File: src/rtl/fir_output_decimator.sv
// FIR output decimator: warm-up discard, decimate, requantize, output FIFO.
// Define FIR_DECIM_AVG_EN to average DECIM inputs instead of picking one.
module fir_output_decimator #(
  parameter int DATA_IN_WIDTH  = 64,
  parameter int DATA_OUT_WIDTH = 16,
  parameter int SHIFT          = 31,
  parameter int DECIM          = 4,
  parameter int WARMUP         = 104,
  parameter int FIFO_DEPTH     = 8
) (
  input  logic                          clk,
  input  logic                          reset,
  input  logic [DATA_IN_WIDTH-1:0]      data_in,
  output logic [DATA_OUT_WIDTH-1:0]     m_data,
  output logic                          m_valid,
  input  logic                          m_ready,
  output logic [$clog2(FIFO_DEPTH):0]   fifo_level,
  output logic                          overflow,
  input  logic                          clear_overflow
);

  localparam int W   = DATA_IN_WIDTH;
  localparam int DOW = DATA_OUT_WIDTH;
  localparam int LD  = (DECIM > 1) ? $clog2(DECIM) : 0;
  localparam int PW  = (DECIM > 1) ? $clog2(DECIM) : 1;
  localparam int CW  = (WARMUP > 1) ? $clog2(WARMUP) : 1;
  localparam int AW  = $clog2(FIFO_DEPTH);
  localparam int LW  = AW + 1;
`ifdef FIR_DECIM_AVG_EN
  localparam int SW  = W + LD;
  localparam int SH  = SHIFT + LD;
`else
  localparam int SW  = W;
  localparam int SH  = SHIFT;
`endif

  localparam int OMAX_I = (1 << (DOW - 1)) - 1;
  localparam int OMIN_I = -(1 << (DOW - 1));
  localparam logic signed [SW:0] OMAX = (SW+1)'(OMAX_I);
  localparam logic signed [SW:0] OMIN = (SW+1)'(OMIN_I);
  localparam logic signed [SW:0] HALF = (SW+1)'(1) << (SH - 1);

  typedef enum logic {
    ST_WARMUP,
    ST_RUN
  } state_t;

  state_t          state_q, state_d;
  logic [CW-1:0]   wcnt_q, wcnt_d;
  logic [PW-1:0]   phase_q, phase_d;

  always_ff @(posedge clk or posedge reset) begin
    if (reset) begin
      state_q <= ST_WARMUP;
      wcnt_q  <= '0;
      phase_q <= '0;
    end else begin
      state_q <= state_d;
      wcnt_q  <= wcnt_d;
      phase_q <= phase_d;
    end
  end

  always_comb begin
    state_d = state_q;
    wcnt_d  = wcnt_q;
    phase_d = phase_q;
    unique case (state_q)
      ST_WARMUP: begin
        wcnt_d = wcnt_q + CW'(1);
        if (wcnt_q == CW'(WARMUP - 1)) begin
          state_d = ST_RUN;
          wcnt_d  = '0;
          phase_d = '0;
        end
      end
      ST_RUN: begin
        if (phase_q == PW'(DECIM - 1))
          phase_d = '0;
        else
          phase_d = phase_q + PW'(1);
      end
      default: state_d = ST_WARMUP;
    endcase
  end

  logic signed [W-1:0]  din;
  logic signed [SW-1:0] src;
  logic                 take;
  logic                 run;

  assign din = $signed(data_in);
  assign run = (state_q == ST_RUN);

`ifdef FIR_DECIM_AVG_EN
  logic signed [SW-1:0] acc_q;
  logic signed [SW-1:0] sum;

  // Phase 0 restarts the sum so no separate clear cycle is needed
  assign sum  = ((phase_q == '0) ? '0 : acc_q) + SW'(din);
  assign src  = sum;
  assign take = run && (phase_q == PW'(DECIM - 1));

  always_ff @(posedge clk or posedge reset) begin
    if (reset)
      acc_q <= '0;
    else if (run)
      acc_q <= sum;
  end
`else
  assign src  = din;
  assign take = run && (phase_q == '0);
`endif

  logic signed [SW:0] rnd;
  logic signed [SW:0] shf;
  logic [DOW-1:0]     sat;

  // Extra guard bit keeps the rounding add from wrapping
  always_comb begin
    rnd = $signed({src[SW-1], src}) + HALF;
    shf = rnd >>> SH;
    if (shf > OMAX)
      sat = OMAX[DOW-1:0];
    else if (shf < OMIN)
      sat = OMIN[DOW-1:0];
    else
      sat = shf[DOW-1:0];
  end

  logic           q_push;
  logic [DOW-1:0] q_data;

  always_ff @(posedge clk or posedge reset) begin
    if (reset) begin
      q_push <= 1'b0;
      q_data <= '0;
    end else begin
      q_push <= take;
      if (take)
        q_data <= sat;
    end
  end

  logic [DOW-1:0] mem [FIFO_DEPTH];
  logic [AW-1:0]  wr_ptr, rd_ptr, rd_nxt;
  logic           full, pop, wr, drop, keep;

  assign full   = (fifo_level == LW'(FIFO_DEPTH));
  assign pop    = m_valid && m_ready;
  assign wr     = q_push && (!full || pop);
  assign drop   = q_push && full && !pop;
  assign rd_nxt = rd_ptr + AW'(pop);
  // Entries that survive this edge and were written before it
  assign keep   = (fifo_level != LW'(pop));

  always_ff @(posedge clk) begin
    if (wr)
      mem[wr_ptr] <= q_data;
  end

  always_ff @(posedge clk or posedge reset) begin
    if (reset) begin
      wr_ptr     <= '0;
      rd_ptr     <= '0;
      fifo_level <= '0;
      m_valid    <= 1'b0;
      m_data     <= '0;
      overflow   <= 1'b0;
    end else begin
      if (wr)
        wr_ptr <= wr_ptr + AW'(1);
      rd_ptr     <= rd_nxt;
      fifo_level <= fifo_level + LW'(wr) - LW'(pop);
      m_valid    <= keep;
      if (keep)
        m_data <= mem[rd_nxt];
      if (drop)
        overflow <= 1'b1;
      else if (clear_overflow)
        overflow <= 1'b0;
    end
  end

endmodule
File: config.mk
export PLATFORM = ihp-sg13g2
export DESIGN_NAME = fir_output_decimator
export DESIGN_NICKNAME = d
export VERILOG_FILES = /design/src/rtl/fir_output_decimator.sv
export SDC_FILE = /design/constraint.sdc
export NUM_CORES = 1
export LEC_CHECK = 0
export BUFFER_PORTS_ARGS = -buffer_cell sg13g2_buf_4
export CORE_MARGIN = 24
export CORE_UTILIZATION = 53
export DETAILED_ROUTE_END_ITERATION = 10
export GPL_TIMING_DRIVEN = 0
export PLACE_DENSITY_LB_ADDON = 0.3
export SLEW_MARGIN = 10
export SYNTH_ARGS = -nofsm -noshare
export SYNTH_HDL_FRONTEND = slang
export SYNTH_SLANG_ARGS = --single-unit
File: constraint.sdc
create_clock -name clk -period 1.2 [get_ports clk]
set_input_delay 0 -clock clk [delete_from_list [all_inputs] [get_ports clk]]
set_output_delay 0 -clock clk [all_outputs]
set_load 0.01 [all_outputs]
==> results.py, run 1 <==
metrics = {
    "status": {
        "status": "finished with violations",
        "violations": "fanout limit, setup timing",
    },
    "routing": {
        "drc": 0,
        "first_pass_iters": 5,
        "wl_metal2_um": 19700,
        "route.final.wire_length_um": 38500,
        "viasPerCell": 6.01,
        "wire_per_inst_um": 31.7,
        "metal3WireLength_um": 16600,
        "wl_metal4_um": 2150,
        "drt_iter0_drc": 408,
        "vias": 7303,
        "ant_nets": 0,
    },
    "synthesis": {
        "syn_area_sq_um": 16400,
        "syn_avg_cell_area_sq_um": 19.8,
        "yosysTopAreaCell": "dfrbpq_1",
        "synthDistinctLibCells": 35,
        "synth_commonest_cells": "dfrbpq_1, nand2_1, mux2_1, nand3_1, buf_1",
        "ys.flop_type": "dfrbpq_1",
        "netlist_instances": 827,
        "yosysWarnings": 1,
        "synth.top_cell.area_share": 0.546,
        "yosys-top-cells-area": "dfrbpq_1, mux2_1, nand2_1",
        "seq_area_frac_synth": 0.546,
        "synth_seq_cells": 183,
        "synth.most_common_cell": "dfrbpq_1",
    },
    "clocking": {
        "cts_tree": "done",
        "cts_root_buf": "buf_8",
        "h-tree-depth": 5,
        "cts_buffers": 49,
        "clockBufferDepth": 3,
        "cts.sinks": 183,
        "clkLatencyLatePin_ps": 380,
        "clkSlewWorstSetupHoldPaths_ps": 30,
    },
    "setup_path": {
        "timing.rr.start": "rd_ptr[0]",
        "slowest_stage": "nand4_1",
        "cp.arrival_ps": 1890,
        "endpoint_kind": "flip-flop",
        "cp.depth": 13,
        "cp_slowest_stage_delay_ps": 230,
        "path_buf_inv": 7,
        "critPathKind": "reg2reg",
        "cp_max_fo": 8,
        "path_cells": "nand4_1 > buf_2 > xor2_1 > buf_2 > inv_4 > buf_16 > buf_16 > buf_16 > buf_16 > nand2_2 > nand3_1 > nand4_1 > o21ai_1",
        "r2r-end": "m_data[9]",
        "crit_start": "rd_ptr[0]",
        "endpoint": "m_data[9]",
        "reg2reg_setup_slack_ps": -450,
        "crit_top_cell": "buf_16",
        "reg2regPathDepth": 13,
        "worst_ep_required_time_ps": 1440,
        "worstSetupStartpointType": "flip-flop",
        "path_delay_family": "buffers and inverters",
    },
    "global_routing": {
        "grt_pass1_vias": 7471,
        "grt_max_degree": 17,
        "track_usage": 0.0991,
        "overflow": 0,
        "antenna_found_initial": 0,
        "grt_pass1_wl_um": 56500,
    },
    "power_and_ir_drop": {
        "p_leak_uw": 0.683,
        "vdd_drop_max_mv": 25.0,
        "p_per_area_nw_per_um2": 956,
    },
    "timing": {
        "rsz0062_at_grt": "true",
        "holdWs_ps": 20.9,
        "worstMarginPinSlew_ps": 292,
        "relSlewSlack": 0.884,
        "fin_ws_ps": -446,
        "finalCritPeriodShare": 1.37,
        "timing.final.max_slew_violations": 0,
        "min_period_ps": 1650,
        "setup_viol": 146,
        "fmax_mhz": 607,
        "finalClockSkew_ps": 7.50,
        "finalHoldViolCount": 0,
        "drv_fanout": 1,
    },
    "flow_run": {
        "drv_cap": 0,
    },
    "final_layout": {
        "fin_util": 0.762,
        "antennaDiodeCount": 0,
        "synthToLayoutAreaGrowth_pct": 38.6,
        "drive_gt1_frac": 0.234,
        "nFillCells": 1095,
        "layout.nets": 1277,
    },
    "die": {
        "chipWidth_um": 224,
        "dieHeight_um": 224,
        "design.core.area_sq_um": 29900,
        "die-area_sq_um": 50200,
        "ios": 90,
        "rows": 45,
        "taps": 0,
        "initial_utilization": 0.549,
    },
    "placed_design": {
        "place.gp.congestion": 0.556,
        "hpwl_um": 25700,
        "io_buffers": 59,
    },
    "worst_hold_path": {
        "holdPathStages": 5,
        "hold_path.class": "in2reg",
    },
}
## power breakdown
group / total (uW) / switching [uW] / internal, uW
Combinational: 6810 / 3150 / 3670
Clock: 5970 / 1990 / 3980
Sequential: 8980 / 161 / 8820
Total: 21800 / 5300 / 16500
## cell families after synthesis
family / count (synthesis) / share of synthesized area
simple gates: 353 / 0.191
other cells: 1 / 0.000442
xor+xnor: 28 / 0.0248
compound gates: 50 / 0.0301
flops: 183 / 0.546
buf+inv: 84 / 0.0660
mux: 128 / 0.141
## state kept, by name (all words and copies together), names as in the netlist, 2 cells and up
name,cells
m_data,16
rd_ptr,3
wcnt_q,7
q_data,16
mem,128
phase_q,2
fifo_level,4
wr_ptr,3
## cell usage in the layout (no fill, tap or decap), types with 4 or more instances in the layout
cell	count
nor3_2	13
dfrbpq_2	7
buf_2	25
buf_4	65
nand4_1	25
inv_1	20
nand2_2	35
nor2_2	6
dlygate4sd3_1	30
dfrbpq_1	176
xor2_1	8
xnor2_1	20
nor2b_1	5
a22oi_1	4
nor4_1	6
buf_8	72
o21ai_1	29
mux2_1	128
tiehi	128
a21oi_1	9
nor3_1	9
and2_1	6
nand2_1	126
nand3_1	76
nand2b_1	9
and4_1	5
buf_1	81
nor2_1	20
buf_16	51
a21o_1	6
## routing by layer
layer   vias to the layer above  global-route usage  share of wire
Metal1                     3628                   -              -
Metal2                     3405               0.245           0.51
Metal3                      270               0.156           0.43
Metal4                        0             0.00517          0.056
Metal5                        -                   0              0
## timing repair
action / 4_1_cts / 5_1_grt
hold buffers: 30 / 1
pin swaps: 37 / 29
hold endpoints to repair: 19 / 1
gates resized for setup: 158 / 40
setup buffers: 47 / 21
setup endpoints to repair: 153 / 161
## metrics by stage
| step | setup WS, ps | std cells | area (sq um) | power (uW) | setup TNS [ps] |
|---|---|---|---|---|---|
| 2_1_floorplan | -43.2 | 954 | 17400 | 11800 | -675 |
| 3_3_place_gp | -500 | 1013 | 18200 | 13300 | -41340 |
| 3_5_place_dp | -1050 | 1072 | 18700 | 13600 | -48570 |
| 4_1_cts | -399 | 1207 | 22400 | 21000 | -22140 |
| 5_1_grt | -492 | 1216 | 22800 | 22400 | -45150 |
| 6_report | -446 | 1216 | 22800 | 21800 | -30820 |
## cell type report
type                    instances  area, sq um  area share
inverters                      13         81.6     0.00359
plain buffers                  66         1320      0.0578
clock inverters                 9         49.0     0.00215
tie cells                     128          929      0.0408
multi-input cells             559         6460       0.284
repair buffers                209         3440       0.151
clock buffers                  49         1500      0.0661
flip-flops and latches        183         8980       0.394
## worst min path at each step
stage,from,endpoint,slack (ps)
finish,data_in[30],q_data[1],20
global route,data_in[30],q_data[1],40
CTS,data_in[30],q_data[1],1
detailed placement,clear_overflow,overflow,210
global placement,clear_overflow,overflow,210
floorplan,clear_overflow,overflow,120
## tightest hold or removal path, cell delays in order
cell and delay [ps]:
buf_4 70, nand3_1 50, and2_1 90, nor3_1 40, nor3_2 70
Note: power is estimated with default switching activity, not from simulation.
==> run 2: changes to the inputs <==
--- a/config.mk
+++ b/config.mk
@@ -6,8 +6,10 @@
 export NUM_CORES = 1
 export LEC_CHECK = 0
 export BUFFER_PORTS_ARGS = -buffer_cell sg13g2_buf_4
+export CELL_PAD_IN_SITES_DETAIL_PLACEMENT = 1
+export CELL_PAD_IN_SITES_GLOBAL_PLACEMENT = 1
 export CORE_MARGIN = 24
-export CORE_UTILIZATION = 53
+export CORE_UTILIZATION = 44
 export DETAILED_ROUTE_END_ITERATION = 10
 export GPL_TIMING_DRIVEN = 0
 export PLACE_DENSITY_LB_ADDON = 0.3
==> results.py, run 2 (synthesized netlist as in run 1, its figures left out) <==
metrics = {
    "die": {
        "ios": 90,
        "rows": 50,
        "initial_utilization": 0.450,
        "die-area_sq_um": 58200,
        "design.core.area_sq_um": 36500,
        "chipWidth_um": 241,
        "dieHeight_um": 241,
        "taps": 0,
    },
    "final_layout": {
        "layout_commonest_cell": "dfrbpq_1",
        "antennaDiodeCount": 0,
        "layoutNonFillerInstCount": 1224,
        "final_cell_mix": "dfrbpq_1, mux2_1, tiehi",
        "layout.nets": 1285,
        "drive_gt1_frac": 0.233,
        "synthToLayoutAreaGrowth_pct": 38.9,
        "largest_register_ffs": 128,
        "reg.largest.list": "mem (128), m_data (16), q_data (16)",
        "largest_register": "mem",
    },
    "setup_path": {
        "path_cells": "nand4_1 > xor2_1 > buf_2 > inv_4 > buf_16 > buf_16 > buf_16 > buf_16 > buf_1 > nand2_2 > nand3_1 > nand4_1 > o21ai_1",
        "cp_slowest_stage_delay_ps": 210,
        "critPathKind": "reg2reg",
        "cp_max_fo": 8,
        "cp.arrival_ps": 1910,
        "path_buf_inv": 7,
        "worst_ep_required_time_ps": 1430,
        "path_delay_family": "buffers and inverters",
        "slowest_stage": "nand4_1",
        "endpoint_kind": "flip-flop",
        "worstSetupStartpointType": "flip-flop",
        "crit_top_cell": "buf_16",
    },
    "worst_hold_path": {
        "hold_path.class": "in2reg",
    },
    "placed_design": {
        "place.gp.congestion": 0.525,
        "hpwl_um": 27500,
        "dp.cells": 1072,
        "io_buffers": 59,
    },
    "routing": {
        "wl_metal4_um": 1460,
        "drt_iter0_drc": 389,
        "vias": 7318,
        "route.final.wire_length_um": 41700,
        "wl_metal2_um": 22700,
        "wire_per_inst_um": 34.1,
        "drc": 0,
        "first_pass_iters": 4,
        "metal3WireLength_um": 17600,
        "ant_nets": 0,
        "viasPerCell": 5.98,
    },
    "clocking": {
        "cts_root_buf": "buf_8",
        "clkLatencyLatePin_ps": 390,
        "h-tree-depth": 5,
        "clockBufferDepth": 3,
        "cts_buffers": 49,
        "cts.sinks": 183,
        "cts_tree": "done",
        "clkSlewWorstSetupHoldPaths_ps": 30,
    },
    "global_routing": {
        "grt_pass1_vias": 7533,
        "grt_max_degree": 17,
        "overflow": 0,
        "grt_pass1_wl_um": 56800,
        "track_usage": 0.0872,
        "antenna_found_initial": 0,
    },
    "power_and_ir_drop": {
        "vdd_drop_max_mv": 14.7,
        "p_leak_uw": 0.931,
        "p_total_uw": 21800,
        "p_per_area_nw_per_um2": 956,
    },
    "timing": {
        "fmax_mhz": 596,
        "finalCritPeriodShare": 1.40,
        "worstMarginPinSlew_ps": 343,
        "finalHoldViolCount": 0,
        "timing.final.max_slew_violations": 0,
        "finalClockSkew_ps": 27.0,
        "drv_fanout": 1,
        "relSlewSlack": 0.863,
        "min_period_ps": 1680,
        "rsz0062_at_grt": "true",
        "setup_viol": 143,
        "fin_ws_ps": -477,
    },
    "flow_run": {
        "drv_cap": 0,
    },
    "status": {
        "violations": "fanout limit, setup timing",
        "status": "finished with violations",
    },
}
## run 2: cell count changes in the layout (fill, tap and decap cells not counted), sizes merged
| cell | delta |
|---|---|
| buf | +9 |
| dlygate4sd3 | -1 |
## run 2: final cells by class
class                           instances  area (sq um)
Clock buffer                           49          1500
Clock inverter                          9          49.0
Fill cell                            2160         13700
Sequential cell                       183          8970
Timing Repair Buffer                  215          3470
Buffer                                 68          1330
Inverter                               13          79.8
Multi-Input combinational cell        559          6470
Tie cell                              128           929
## run 2: metal layers
metal,track usage,up-vias,share of wire
Metal5,0,-,0.00014
Metal4,0.00105,2,0.035
Metal3,0.140,156,0.42
Metal2,0.215,3521,0.54
Metal1,-,3639,-
## run 2: worst reg2reg max path: stages, from the launching register on
cell and delay, ps:
dfrbpq_2 190, nand4_1 190, xor2_1 170, buf_2 120
inv_4 40, buf_16 70, buf_16 80, buf_16 80
buf_16 70, buf_1 80, nand2_2 50, nand3_1 60
nand4_1 210, o21ai_1 130
## run 2: power by group
| group | switching, uW | internal [uW] |
|---|---|---|
| combinational | 3250 | 3570 |
| clock | 2030 | 3980 |
| sequential | 157 | 8810 |
## run 2: worst paths after layout
check                                  from    endpoint  slack, ps  depth (start not counted)
max in group asynchronous             reset  phase_q[0]        260                          6
min in group asynchronous             reset  m_data[11]        140                          3
worst max register to register    rd_ptr[0]   m_data[9]       -480                         13
worst min-delay path            data_in[60]   q_data[0]         10                          6
worst max-delay path              rd_ptr[0]   m_data[9]       -480                         13
worst min register to register   m_data[15]  m_data[15]        280                          2
## run 2: through the flow
step	hold slack [ps]	cell area, sq um	setup slack, ps	setup TNS, ps	util
after floorplan	125	17400	-43.2	-675	-
after global placement	208	18200	-569	-47100	0.500
after detailed placement	207	18700	-1130	-60370	0.512
after CTS	1.28	21500	-439	-26330	0.590
after global routing	-29.8	22800	-602	-36310	0.625
final	14.0	22800	-477	-25840	0.625
## run 2: repair_timing
action                     CTS  global route
resized for setup          105           104
setup endpoints to repair  159           160
pin swaps                   29            27
hold endpoints to repair    19             0
setup buffers               22            48
hold buffers                29             0
==> run 3: changes to the inputs <==
--- a/config.mk
+++ b/config.mk
@@ -8,7 +8,7 @@
 export BUFFER_PORTS_ARGS = -buffer_cell sg13g2_buf_4
 export CELL_PAD_IN_SITES_DETAIL_PLACEMENT = 1
 export CELL_PAD_IN_SITES_GLOBAL_PLACEMENT = 1
-export CORE_MARGIN = 24
+export CORE_MARGIN = 35
 export CORE_UTILIZATION = 44
 export DETAILED_ROUTE_END_ITERATION = 10
 export GPL_TIMING_DRIVEN = 0
==> results.py, run 3 (synthesized netlist as in run 1, its figures left out) <==
metrics = {
    "status": {
        "status": "finished with violations",
        "violations": "fanout limit, setup timing",
    },
    "placed_design": {
        "place.gp.congestion": 0.516,
        "io_buffers": 59,
        "hpwl_um": 28600,
    },
    "timing": {
        "timing.final.max_slew_violations": 0,
        "finalClockSkew_ps": 14.4,
        "worstMarginPinSlew_ps": 309,
        "min_period_ps": 1680,
        "finalHoldViolCount": 0,
        "fmax_mhz": 596,
        "relSlewSlack": 0.877,
        "drv_fanout": 1,
        "fin_ws_ps": -479,
        "setup_viol": 144,
        "rsz0062_at_grt": "true",
        "finalCritPeriodShare": 1.40,
    },
    "routing": {
        "ant_nets": 0,
        "vias": 7250,
        "viasPerCell": 5.96,
        "first_pass_iters": 4,
        "wire_per_inst_um": 35.3,
        "drt_iter0_drc": 346,
        "route.final.wire_length_um": 43000,
        "drc": 0,
    },
    "die": {
        "initial_utilization": 0.450,
        "taps": 0,
        "ios": 90,
        "design.core.area_sq_um": 36500,
        "rows": 50,
        "die-area_sq_um": 69200,
        "chipWidth_um": 263,
        "dieHeight_um": 263,
    },
    "setup_path": {
        "critPathKind": "reg2reg",
        "cp.arrival_ps": 1910,
        "worst_ep_required_time_ps": 1430,
        "slowest_stage": "nand4_1",
        "cp_slowest_stage_delay_ps": 280,
        "cp_max_fo": 6,
        "endpoint_kind": "flip-flop",
        "worstSetupStartpointType": "flip-flop",
        "crit_top_cell": "buf_16",
        "path_cells": "nand4_1 > xor2_1 > buf_2 > inv_4 > buf_16 > buf_16 > buf_16 > buf_16 > nand2_1 > nand3_1 > nand4_1 > o21ai_1",
    },
    "clocking": {
        "cts_root_buf": "buf_8",
        "h-tree-depth": 5,
        "cts.sinks": 183,
        "clockBufferDepth": 3,
        "clkSlewWorstSetupHoldPaths_ps": 30,
        "clkLatencyLatePin_ps": 380,
        "cts_buffers": 49,
        "cts_tree": "done",
    },
    "power_and_ir_drop": {
        "p_int_uw": 16300,
        "p_total_uw": 21800,
        "p_leak_uw": 0.946,
        "p_seq_frac": 0.411,
        "swShare": 0.251,
        "p_comb_frac": 0.313,
        "switchingPower_uw": 5460,
        "p_per_area_nw_per_um2": 965,
        "vdd_drop_max_mv": 17.0,
        "clockPowerShare": 0.275,
    },
    "final_layout": {
        "final_cell_mix": "dfrbpq_1, mux2_1, tiehi",
        "synthToLayoutAreaGrowth_pct": 37.4,
        "fin_util": 0.619,
        "layout_commonest_cell": "dfrbpq_1",
        "reg.largest.list": "mem (128), m_data (16), q_data (16)",
        "layout.nets": 1277,
        "largest_register_ffs": 128,
        "largest_register": "mem",
        "drive_gt1_frac": 0.246,
        "antennaDiodeCount": 0,
    },
    "global_routing": {
        "track_usage": 0.0785,
        "antenna_found_initial": 0,
        "overflow": 0,
        "grt_pass1_vias": 7679,
        "grt_pass1_wl_um": 60800,
        "grt_max_degree": 17,
    },
    "flow_run": {
        "drv_cap": 0,
    },
    "worst_hold_path": {
        "hold_path.class": "in2reg",
    },
}
-- run 3: cell count changes in the layout (fill, tap and decap cells not counted), moves of 4 or more --
cell / delta
buf_2: +17
buf_1: -12
dlygate4sd3_1: -5
buf_16: -4
-- run 3: final cells by class --
type                    count  area [sq um]
plain buffers              62          1110
clock buffers              49          1500
clock inverters             9          49.0
fillers                  2163         13900
inverters                  13          83.5
multi-input cells         559          6490
flip-flops and latches    183          8980
tie cells                 128           929
repair buffers            213          3420
-- run 3: metrics by stage --
| step | worst slack (ps) | hold slack [ps] | area (sq um) | instances | setup TNS (ps) |
|---|---|---|---|---|---|
| 4_1_cts | -437 | 0.604 | 22300 | 1202 | -13200 |
| 3_3_place_gp | -547 | 208 | 18200 | 1013 | -46270 |
| 6_report | -479 | 17.6 | 22600 | 1216 | -25440 |
| 5_1_grt | -570 | 7.58 | 22600 | 1216 | -36960 |
| 3_5_place_dp | -1110 | 219 | 18700 | 1073 | -53250 |
| 2_1_floorplan | -43.2 | 125 | 17400 | 954 | -675 |
-- run 3: path summary, 6_finish.rpt --
kind,start,endpoint,cells after the start,slack [ps]
setup / recovery,m_valid,m_data[6],12,-480
hold / removal,data_in[60],q_data[0],6,20
setup reg to reg,m_valid,m_data[6],12,-480
hold reg to reg,m_data[1],m_data[1],2,280
max in group asynchronous,reset,wcnt_q[1],6,340
min in group asynchronous,reset,m_data[13],4,240
-- run 3: power groups by stage --
stage	sequential (uW)	clock, uW	combinational (uW)
3_5_place_dp	9030	0	4790
5_1_grt	8990	6280	7240
2_1_floorplan	9070	0	2720
4_1_cts	8960	5980	6480
6_report	8960	5990	6830
3_3_place_gp	9030	0	4420
-- run 3: timing repair --
item	in CTS	in global routing
gates resized for setup	169	38
hold endpoints to repair	19	0
hold buffers	25	0
setup buffers	47	30
endpoints found under the setup margin	158	163
pin swaps	35	32
-- run 3: layer usage --
metal	GRT usage	wire length, um	part of all wire
Metal3	0.126	18400	0.43
Metal4	0.00307	1460	0.034
Metal5	0	17	0.00040
Metal2	0.192	23100	0.54
-- run 3: critical path: cells and delay by family, from the launching register on --
family	cells	cell delay, ps
AND/OR/NAND/NOR	4	570
buffers and inverters	6	460
flip-flops	1	200
XOR/XNOR	1	150
AO/OA/AOI/OAI	1	140
